**src/rtl/uart_rx_core.sv**
```systemverilog
// UART receiver: 16x oversampled 8N1 framing into a show-ahead receive FIFO.
// Optional even parity bit is compiled in with `define UART_RX_PARITY_EN.
module uart_rx_core #(
  parameter int TICK_DIVISOR    = 54,
  parameter int FIFO_ADDR_WIDTH = 4
) (
  input  logic       clk,
  input  logic       reset,
  input  logic       rx,
  input  logic       read_request,
  output logic [7:0] data_out,
  output logic       data_available,
  output logic       fifo_full,
  output logic       busy,
  output logic       framing_error,
  output logic       overrun_error,
  output logic       parity_error,
  output logic [2:0] state_dbg
);

  localparam int TW    = (TICK_DIVISOR > 1) ? $clog2(TICK_DIVISOR) : 1;
  localparam int DEPTH = 1 << FIFO_ADDR_WIDTH;
  localparam int PW    = FIFO_ADDR_WIDTH + 1;

  typedef enum logic [2:0] {
    S_IDLE   = 3'd0,
    S_START  = 3'd1,
    S_DATA   = 3'd2,
`ifdef UART_RX_PARITY_EN
    S_PARITY = 3'd3,
`endif
    S_STOP   = 3'd4
  } state_e;

  logic          sync_q, rx_s_q;
  logic [TW-1:0] tick_cnt_q, tick_cnt_d;
  logic          tick;
  state_e        state_q, state_d;
  logic [3:0]    s_q, s_d;
  logic [2:0]    n_q, n_d;
  logic [7:0]    shreg_q, shreg_d;
  logic          push_q, push_d;
  logic [7:0]    push_byte_q, push_byte_d;
  logic          ferr_q, ferr_d;
  logic          oerr_q, oerr_d;
  logic          req_q, req_prev_q;
  logic [PW-1:0] wr_ptr_q, wr_ptr_d, rd_ptr_q, rd_ptr_d;
  logic [7:0]    mem_q [DEPTH];
  logic          empty, full, pop;
`ifdef UART_RX_PARITY_EN
  logic          par_q, par_d;
  logic          perr_q, perr_d;
`endif

  assign tick  = (tick_cnt_q == TW'(TICK_DIVISOR - 1));
  assign empty = (wr_ptr_q == rd_ptr_q);
  assign full  = (wr_ptr_q[PW-1] != rd_ptr_q[PW-1]) &&
                 (wr_ptr_q[PW-2:0] == rd_ptr_q[PW-2:0]);
  // Read handshake: every level change of read_request is one pop request;
  // a request while the FIFO is empty is dropped.
  assign pop   = (req_q ^ req_prev_q) && !empty;

  always_comb begin
    state_d     = state_q;
    s_d         = s_q;
    n_d         = n_q;
    shreg_d     = shreg_q;
    push_d      = 1'b0;
    push_byte_d = push_byte_q;
    ferr_d      = 1'b0;
    oerr_d      = 1'b0;
    tick_cnt_d  = tick ? '0 : tick_cnt_q + TW'(1);
`ifdef UART_RX_PARITY_EN
    par_d       = par_q;
    perr_d      = 1'b0;
`endif
    case (state_q)
      S_IDLE: begin
        if (!rx_s_q) begin
          state_d = S_START;
          s_d     = 4'd0;
        end
      end
      S_START: begin
        if (tick) begin
          s_d = s_q + 4'd1;
          if (s_q == 4'd7) begin
            s_d = 4'd0;
            n_d = 3'd0;
            state_d = rx_s_q ? S_IDLE : S_DATA;
          end
        end
      end
      S_DATA: begin
        if (tick) begin
          s_d = s_q + 4'd1;
          if (s_q == 4'd15) begin
            shreg_d = {rx_s_q, shreg_q[7:1]};
            n_d     = n_q + 3'd1;
            if (n_q == 3'd7) begin
`ifdef UART_RX_PARITY_EN
              state_d = S_PARITY;
`else
              state_d = S_STOP;
`endif
            end
          end
        end
      end
`ifdef UART_RX_PARITY_EN
      S_PARITY: begin
        if (tick) begin
          s_d = s_q + 4'd1;
          if (s_q == 4'd15) begin
            par_d   = rx_s_q;
            state_d = S_STOP;
          end
        end
      end
`endif
      S_STOP: begin
        if (tick) begin
          s_d = s_q + 4'd1;
          if (s_q == 4'd15) begin
            state_d = S_IDLE;
            if (!rx_s_q) begin
              ferr_d = 1'b1;
`ifdef UART_RX_PARITY_EN
            end else if ((^shreg_q) != par_q) begin
              perr_d = 1'b1;
`endif
            // A pop in this same cycle frees the slot the new byte needs.
            end else if (full && !pop) begin
              oerr_d = 1'b1;
            end else begin
              push_d      = 1'b1;
              push_byte_d = shreg_q;
            end
          end
        end
      end
      default: state_d = S_IDLE;
    endcase
  end

  always_comb begin
    wr_ptr_d = wr_ptr_q + (push_q ? PW'(1) : PW'(0));
    rd_ptr_d = rd_ptr_q + (pop ? PW'(1) : PW'(0));
  end

  always_ff @(posedge clk or negedge reset) begin
    if (!reset) begin
      sync_q      <= 1'b1;
      rx_s_q      <= 1'b1;
      tick_cnt_q  <= '0;
      state_q     <= S_IDLE;
      s_q         <= 4'd0;
      n_q         <= 3'd0;
      shreg_q     <= 8'h00;
      push_q      <= 1'b0;
      push_byte_q <= 8'h00;
      ferr_q      <= 1'b0;
      oerr_q      <= 1'b0;
      req_q       <= 1'b0;
      req_prev_q  <= 1'b0;
      wr_ptr_q    <= '0;
      rd_ptr_q    <= '0;
`ifdef UART_RX_PARITY_EN
      par_q       <= 1'b0;
      perr_q      <= 1'b0;
`endif
    end else begin
      sync_q      <= rx;
      rx_s_q      <= sync_q;
      tick_cnt_q  <= tick_cnt_d;
      state_q     <= state_d;
      s_q         <= s_d;
      n_q         <= n_d;
      shreg_q     <= shreg_d;
      push_q      <= push_d;
      push_byte_q <= push_byte_d;
      ferr_q      <= ferr_d;
      oerr_q      <= oerr_d;
      req_q       <= read_request;
      req_prev_q  <= req_q;
      wr_ptr_q    <= wr_ptr_d;
      rd_ptr_q    <= rd_ptr_d;
`ifdef UART_RX_PARITY_EN
      par_q       <= par_d;
      perr_q      <= perr_d;
`endif
    end
  end

  // Storage needs no reset: data_out is masked while the FIFO is empty.
  always_ff @(posedge clk) begin
    if (push_q) mem_q[wr_ptr_q[PW-2:0]] <= push_byte_q;
  end

  always_comb begin
    data_out       = empty ? 8'h00 : mem_q[rd_ptr_q[PW-2:0]];
    data_available = !empty;
    fifo_full      = full;
    framing_error  = ferr_q;
    overrun_error  = oerr_q;
    state_dbg      = state_q;
    busy           = (state_q == S_DATA) || (state_q == S_STOP);
`ifdef UART_RX_PARITY_EN
    busy           = busy || (state_q == S_PARITY);
    parity_error   = perr_q;
`else
    parity_error   = 1'b0;
`endif
  end

endmodule

```
**config.mk**
```make
export PLATFORM = asap7
export DESIGN_NAME = uart_rx_core
export DESIGN_NICKNAME = d
export VERILOG_FILES = /design/src/rtl/uart_rx_core.sv
export SDC_FILE = /design/constraint.sdc
export NUM_CORES = 1
export LEC_CHECK = 0
export ABC_AREA = 0
export BUFFER_PORTS_ARGS = -buffer_cell BUFx3_ASAP7_75t_R
export CAP_MARGIN = 20
export CORE_MARGIN = 0.5
export CORE_UTILIZATION = 36
export CORNER = TC
export DETAILED_ROUTE_END_ITERATION = 16
export PLACE_DENSITY_LB_ADDON = 0.25
export SYNTH_ARGS = -nofsm -noshare
export SYNTH_HDL_FRONTEND = slang
export SYNTH_SLANG_ARGS = --single-unit
```
**constraint.sdc**
```tcl
# times in ps, capacitances in fF
create_clock -name clk -period 722 [get_ports clk]
set_clock_uncertainty 20 [all_clocks]
set_input_delay 72.2 -clock clk [delete_from_list [all_inputs] [get_ports clk]]
set_output_delay 72.2 -clock clk [all_outputs]
set_load 0.5 [all_outputs]
```
Word-level counts from Yosys, hierarchy flattened
Memories as Yosys holds them, arrays and structs flattened.
Index checks and enable logic that the tools add are counted.
{"block": "word_totals", "regBits": 49, "memories": 1, "ramBits": 128, "input_bits": 4, "word_cells": 97}
{"memory": "mem_q", "depth": 16, "width": 8, "rd": 1, "rd_ports_with_merged_regs": 0, "wr": 1, "line": "48", "text": "logic [7:0] mem_q [DEPTH];"}
{"block": "op_classes", "n_eq_ne": 19, "bitwise": 2, "reduce_logical": 15, "n_addsub": 5, "n_mux": 40}
{"cell": "two-way mux 3 bit", "count": 12}
{"cell": "two-way mux 1 bit", "count": 18}
{"cell": "two-way mux 4 bit", "count": 4}
{"cell": "inequality test 2 bit, second input constant", "count": 8}
{"cell": "one-hot mux 3 bit (4 select lines)", "count": 1}
{"cell": "one-hot mux 4 bit (3 select lines)", "count": 1}
{"cell": "adder 5 x 1 -> 5 bit", "count": 2}
{"cell": "AND reduction 5 bit", "count": 2}
{"cell": "two-way mux 8 bit", "count": 1}
{"cell": "AND reduction 8 bit", "count": 1}
{"cell": "adder 6 x 1 -> 6 bit, second input constant", "count": 1}
{"cell": "equality test 3 bit, second input constant", "count": 2}
{"cell": "equality test 6 bit, second input constant", "count": 1}
{"cell": "two-way mux 6 bit", "count": 1}
{"cell": "one-hot mux 3 bit (2 select lines)", "count": 1}
{"cell": "equality test 5 bit", "count": 1}
{"cell": "adder 4 x 1 -> 4 bit, second input constant", "count": 1}
{"cell": "equality test 4 x 3 -> 1 bit, second input constant", "count": 1}
{"cell": "equality test 4 bit", "count": 1}
{"cell": "equality test 4 bit, second input constant", "count": 1}
{"cell": "AND reduction 4 bit", "count": 1}
{"cell": "adder 3 x 1 -> 3 bit, second input constant", "count": 1}
{"cell": "equality test 3 x 1 -> 1 bit, second input constant", "count": 1}
{"cell": "equality test 3 x 2 -> 1 bit, second input constant", "count": 1}
{"cell": "other kinds (13)", "count": 16}

Logic depth before layout (Yosys ltp)
Gate-level depths: netlist (run 1).
{"block": "logic_depth", "ltp_word": 10, "mapped_depth": 8, "depth_no_buf": 5}

Least setup slack after synthesis (run 1)
OpenSTA, ideal clock, no wires.
{"block": "synth_path", "path_kind": "flip-flop to output port", "start": "register rd_ptr_q[0]", "end": "output port data_out[3]", "slack_ps": 357.6, "arrival_time_ps": 272.2, "stages_incl_launch_ff": 8, "n_path_buf": 2, "cell_sequence": "DFFASRHQNx1 -> BUFx3 -> BUFx3 -> NAND2x1 -> OA211x2 -> OR3x1 -> OA211x2 -> OA21x2"}
{"block": "synth_via", "elab_chain_cells": 2, "elab_cells_between_ends": 3, "classes_between": "eq/ne (1); mux (1); memory (1)"}
{"element": "start: declaration", "line": "47", "text": "logic [PW-1:0] wr_ptr_q, wr_ptr_d, rd_ptr_q, rd_ptr_d;"}
{"element": "start signal: assignment", "line": "187", "text": "rd_ptr_q <= rd_ptr_d;"}
{"element": "memory (16 x 8 bit) / equality test 5 bit (equally long branches)"}
{"element": "two-way mux 8 bit (*)", "line": "201", "text": "data_out = empty ? 8'h00 : mem_q[rd_ptr_q[PW-2:0]];"}
{"element": "end: declaration", "line": "11", "text": "output logic [7:0] data_out,"}
Mark *: on every way between the ends. The rest lies on a longest branch, timed or not.

Worst setup path after layout (run 1)
{"block": "layout_path", "start": "register rd_ptr_q[1]", "end": "output port data_out[3]"}
Same word-level chain as after synthesis.

==> results of run 1 <==
[placed cells by master, fill, tap and decap left out, types with 2 or more instances in the layout]
cell	synthesis	layout
OR5x1	5	5
INVx3	0	2
INVx5	0	3
AND4x1	2	2
AND2x2	43	43
OA22x2	2	2
AOI21x1	88	88
OR2x2	7	7
OAI21x1	12	12
OAI22x1	2	2
OR3x1	49	49
BUFx3	4	22
OA211x2	68	68
TIEHIx1	1	49
XOR2x2	10	10
INVx6	0	3
AND3x1	71	71
INVx1	87	87
CKINVDCx8	0	2
NAND2x1	117	117
OR4x1	6	6
AO21x1	23	23
BUFx10	0	17
OA21x2	78	78
BUFx2	68	9
NOR2x1	18	18
XNOR2x2	13	13
AND5x1	2	2
DFFASRHQNx1	49	49
DFFHQNx1	128	128
[cell families after synthesis]
| kind of cell | synth area share |
|---|---|
| flops | 0.432 |
| other cells | 0.000676 |
| compound gates | 0.240 |
| buf+inv | 0.0727 |
| simple gates | 0.225 |
| xor+xnor | 0.0299 |
[state kept, by name, indices dropped and copies added, names as in the netlist, 3 cells and up]
register     flops
n_q              3
mem_q          128
s_q              4
wr_ptr_q         5
push_byte_q      8
tick_cnt_q       6
rd_ptr_q         5
shreg_q          8
state_dbg        3
[final cells by class]
cell class / instances / area [µm²] / share of cell area
multi-input cells: 627 / 64.0 / 0.461
flip-flops and latches: 177 / 55.9 / 0.402
well taps: 140 / 4.08 / 0.0294
clock buffers: 19 / 4.01 / 0.0289
inverters: 87 / 3.81 / 0.0274
repair buffers: 32 / 2.73 / 0.0196
tie cells: 50 / 2.19 / 0.0157
clock inverters: 13 / 2.17 / 0.0156
[report_power, final]
part           internal, mW  total, mW  switching, mW
Sequential            0.256      0.256       0.000328
Clock                 0.128      0.255          0.126
Combinational       0.00143    0.00564        0.00411
Total                 0.386      0.517          0.131
[critical path: cells and delay by family (launching register included)]
kind,cells,cell delay (ps)
flops,1,124
buf+inv,2,93
simple gates,3,70
compound gates,2,62
[worst paths after layout]
kind,to,cells after the start
max in group asynchronous,tick_cnt_q[5],4
min reg2reg,rx_s_q,1
max reg2reg,mem_q[4][6],4
min,sync_q,4
min in group asynchronous,shreg_q[6],3
max,data_out[3],7
[per-stage QoR]
step                      utilization  area [µm²]  cells  total power [mW]
after floorplan                     -         131   1015             0.268
after global placement          0.370         132   1104             0.270
after detailed placement        0.370         132   1104             0.270
after CTS                       0.389         139   1145             0.520
after global routing            0.389         139   1145             0.529
final                           0.389         139   1145             0.517
[metal layers]
| layer | wire (µm) | global-route usage | vias up | part of all wire |
|---|---|---|---|---|
| M7 | 0 | 0 | - | 0 |
| M6 | 0 | 0 | 0 | 0 |
| M5 | 28 | 0.0143 | 0 | 0.011 |
| M4 | 114 | 0.0186 | 34 | 0.043 |
| M3 | 1210 | 0.143 | 283 | 0.46 |
| M2 | 1270 | 0.217 | 4795 | 0.48 |
| M1 | - | - | 3269 | - |
==> flow_summary.ini, run 1 <==
[cts]
cts-resized-gates = 0
cts_setup_buffers = 0
cts_root_buf = BUFx4
cts_num_sinks = 177
cts_buffers = 17
cts_hold_buf = 9
path_clk_slew_ps = 19
cts_tree = done
cts_buffer_depth = 2
h-tree-depth = 4
clkLatencyLatePin_ps = 89

[worst_hold_path]
hold_path.class = input pin to flip-flop
min_from = rx

[timing]
maxSlewHeadroom = 0.285
setup_viol = 0
fin_crit_sh = 0.755
rsz0062_at_grt = no
whs_ps = 11.1
tns_ps = 0
hold_viol = 0
fin_crit_ps = 545
worstMarginPinSlew_ps = 229
drv_slew = 0
setup_slack_ps = 177
fmax_mhz = 1840

[place]
port_buffers = 19
globalplace.congestion = 0.569
post-dp-hpwl_um = 1700
dpl_worst_slack_ps = 272

[pwr]
p_leak_nw = 139
powerDensity_mw_per_mm2 = 3720
ir_drop_v = 0.00172

[logic_synthesis]
ys_seq_area_frac = 0.432
synth_common_cells = 128 x DFFHQNx1, 117 x NAND2x1, 88 x AOI21x1, 87 x INVx1, 78 x OA21x2
synthTopCellsByArea = DFFHQNx1 29%, DFFASRHQNx1 14%, AOI21x1 7.9%
syn-cell-area_um2 = 129
synth_top_area_share = 0.288
yosys.area.top_type = DFFHQNx1
synth_most_common_cell = DFFHQNx1
synthCells = 967
synthFlopType = DFFHQNx1
ys.warnings.count = 1
yosys.cell_types.count = 38
ys_async_sr_fraction = 0.277
synth-seq-cells = 177
synth_area_per_cell_um2 = 0.134

[setup_path]
crit_start = rd_ptr_q[1]
r2r-start = wr_ptr_q[3]
worst_setup_path_end_kind = output port
cp.required_ps = 630
reg2reg_slack_ps = 300
setup.worst_path.start_class = flip-flop
cp.arrival_ps = 453
crit_fanout = 74
worstPathCellList = BUFx6f > NAND2x1 > OA211x2 > OR3x1 > AND3x1 > OA21x2 > BUFx3
worst_path_largest_cell_delay_ps = 124
cp_slowest_cell = DFFASRHQNx1
path_class = flip-flop to output port

[floorplan]
core-area_um2 = 357
dieWidth_um = 20.0
die_area_um2 = 398
rows = 70
start_util = 0.362
dieHeight_um = 20.0
io_pins = 21

[layout]
synthToLayoutAreaGrowth_pct = 7.33
n_fill_cell = 1709
drive_gt1_frac = 0.289
antenna_cells = 0
layout.nets = 996

[route]
antenna_left = 0
wl_per_cell_um = 2.29
drt_pass1_iterations = 4
drt-initial-drc-count = 160
vias = 8381
vias_per_cell = 7.32
drc = 0
wl_um = 2620

[grt]
grt_max_degree = 77
grt_overflow = 0
grt_pass1_wl_um = 4020
globalRouteTotalUtil = 0.0799
grt_pass1_vias = 7125

[run_status]
outcome = finished clean

[flow_run]
cap_violations = 0
No activity file was read; power rests on OpenSTA's default activity.
==> run 2, diff against run 1 <==
ABC_AREA = 1   (was 0)
clock period = 560 ps   (was 722 ps; I/O delays follow)
==> run 2 against run 1 <==
Net effect:
- final area decreased by 4.4%
- die area shrank 5.1%
- utilization increased by 0.51 points
- power grew 32%
- setup slack lost 140 ps
- critical endpoint is now data_out[5]
- largest cell class unchanged
- highest routed layer unchanged
==> flow_summary.ini, run 2 <==
[setup_path]
r2r_end = push_byte_q[1]
cp.required_ps = 484
r2r-start = rd_ptr_q[1]
setup.worst_path.start_class = flip-flop
ff2ff_path_depth = 9
worstPathCellList = BUFx3 > AO21x1 > AO21x1 > AO21x1 > AO21x1 > AOI21x1 > BUFx3
reg2reg_slack_ps = 203
crit_start = rd_ptr_q[0]
worst_setup_path_end_kind = output port
crit_fanout = 64
cp_slowest_cell = DFFASRHQNx1
worst_path_largest_cell_delay_ps = 89
crit_end = data_out[5]
cp.arrival_ps = 447
path_class = flip-flop to output port
cp_common_cell = AO21x1

[place]
dpl_worst_slack_ps = 150
port_buffers = 19
placed_cells = 1055
post-dp-hpwl_um = 1560
globalplace.congestion = 0.528

[logic_synthesis]
yosys.area.top_type = DFFHQNx1
synthCells = 915
synth_top_area_share = 0.305
synth_compound_area_frac = 0.278
synth-seq-cells = 177
ys.warnings.count = 1
synth_most_common_cell = AO21x1
syn-cell-area_um2 = 123
synth_common_cells = 263 x AO21x1, 150 x NOR2x1, 128 x DFFHQNx1, 54 x BUFx2, 49 x DFFASRHQNx1
synthTopCellsByArea = DFFHQNx1 30%, AO21x1 19%, DFFASRHQNx1 15%
ys_seq_area_frac = 0.456
synth_xor_area_frac = 0.0264
synth_area_per_cell_um2 = 0.134
synth_comb_area_leader = compound AO/OA/AOI/OAI gates
synth_adder_area_share = 0
synthFlopType = DFFHQNx1
synthSimpleGateAreaFrac = 0.173
yosys.cell_types.count = 32
ys_async_sr_fraction = 0.277

[flow_run]
cap_violations = 0

[pwr]
powerDensity_mw_per_mm2 = 5150
seq_power_share = 0.483
pwr-share-clk = 0.506
power_switching_mw = 0.156
power.internal_mw = 0.529
power_frac_comb = 0.011
p_sw_frac = 0.227
p_leak_nw = 124
ir_drop_v = 0.00194
total_power_mw = 0.684

[grt]
globalRouteTotalUtil = 0.0791
grt_pass1_vias = 6887
grt_pass1_wl_um = 3760
grt_overflow = 0
grt_max_degree = 65

[timing]
setup_viol = 0
tns_ps = 0
worstMarginPinSlew_ps = 229
maxSlewHeadroom = 0.285
drv_slew = 0
rsz0062_at_grt = no
setup_slack_ps = 36.6
hold_viol = 0
fmax_mhz = 1910
fin_crit_ps = 523
fin_crit_sh = 0.935

[cts]
cts_buffer_depth = 2
cts_num_sinks = 177
cts_tree = done
clkLatencyLatePin_ps = 89
h-tree-depth = 4
cts_root_buf = BUFx4
cts_setup_buffers = 0
path_clk_slew_ps = 18
cts_buffers = 17

[floorplan]
io_pins = 21
core-area_um2 = 337
start_util = 0.363
die_area_um2 = 378
dieHeight_um = 19.4
rows = 68
dieWidth_um = 19.4

[route]
drc = 0
vias = 7697
antenna_left = 0
vias_per_cell = 7.00
drt-initial-drc-count = 236
wl_per_cell_um = 2.18
drt_pass1_iterations = 4
wl_um = 2400

[run_status]
outcome = finished clean

[layout]
drive_gt1_frac = 0.140
mostFrequentLayoutCell = AO21x1
stdcell_count = 1100
layout.nets = 956
final_cell_mix = 263 x AO21x1, 150 x NOR2x1, 128 x DFFHQNx1, 49 x DFFASRHQNx1, 49 x TIEHIx1
synthToLayoutAreaGrowth_pct = 8.40
largest_reg_flops = 128
antenna_cells = 0
utilization = 0.394

[worst_hold_path]
hold_path.class = input pin to flip-flop
[run 2: cell types whose count changed in the layout (fill, tap and decap cells not counted), sizes merged, moves of 35 or more]
cell / before / now
AO21: 23 / 263
AND2: 43 / 8
INV: 96 / 54
OA211: 68 / 0
OA21: 78 / 23
AOI21: 88 / 44
AND3: 71 / 26
NOR2: 19 / 151
NAND2: 118 / 34
OR3: 49 / 3
[run 2: final cells by class]
class                      instances  area [µm²]
clock buffer                      25        5.12
clock inverter                     6        1.28
fill                            1634         204
inverter                          51        2.33
multi-input combinational        613        58.5
sequential                       177        55.9
tap                              136        3.97
tie                               50        2.19
timing repair buffer              42        3.47
[run 2: per-layer routing]
metal / vias up / routed length (µm) / GRT usage
M1: 3054 / - / -
M2: 4350 / 1080 / 0.199
M4: 18 / 113 / 0.0190
M5: 0 / 21 / 0.0125
M7: - / 0 / 0
M3: 275 / 1190 / 0.155
M6: 0 / 0 / 0
[run 2: repair_timing]
action                    4_1_cts  5_1_grt
gates resized for setup         0        0
hold endpoints to repair       51        0
hold buffers                   14        0
[run 2: kinds of logic after synthesis]
logic type,Yosys count
flip-flops,177
AND/OR/NAND/NOR,232
AO/OA/AOI/OAI,361
other,2
buffers and inverters,123
XOR/XNOR,20
[run 2: worst min path at each step]
| stage | from | cells after the start | end | slack, ps |
|---|---|---|---|---|
| 6_report | rx | 5 | sync_q | 16 |
| 5_1_grt | rx | 5 | sync_q | 10 |
| 4_1_cts | rx | 5 | sync_q | 8 |
| 3_5_place_dp | sync_q | 1 | rx_s_q | 28 |
| 3_3_place_gp | sync_q | 1 | rx_s_q | 27 |
| 2_1_floorplan | reset | 0 | rx_s_q | 9 |
[run 2: worst max-delay path, delay by kind of cell (launching register included)]
family                 cells  cell delay [ps]
AO/OA/AOI/OAI              5              132
buffers and inverters      2               98
flip-flops                 1               89
[run 2: power by group through the flow]
| stage | clock (mW) | sequential, mW | combinational (mW) |
|---|---|---|---|
| after CTS | 0.350 | 0.331 | 0.00781 |
| final | 0.346 | 0.330 | 0.00785 |
| after floorplan | 0 | 0.342 | 0.00360 |
| after global routing | 0.360 | 0.330 | 0.00846 |
| after detailed placement | 0 | 0.342 | 0.00620 |
| after global placement | 0 | 0.342 | 0.00620 |
[run 2: metrics by stage]
stage	hold WS, ps	cell area, µm²
after global placement	27.4	125
after floorplan	9.33	125
after detailed placement	27.9	125
after global routing	10.2	133
final	15.6	133
after CTS	7.84	133
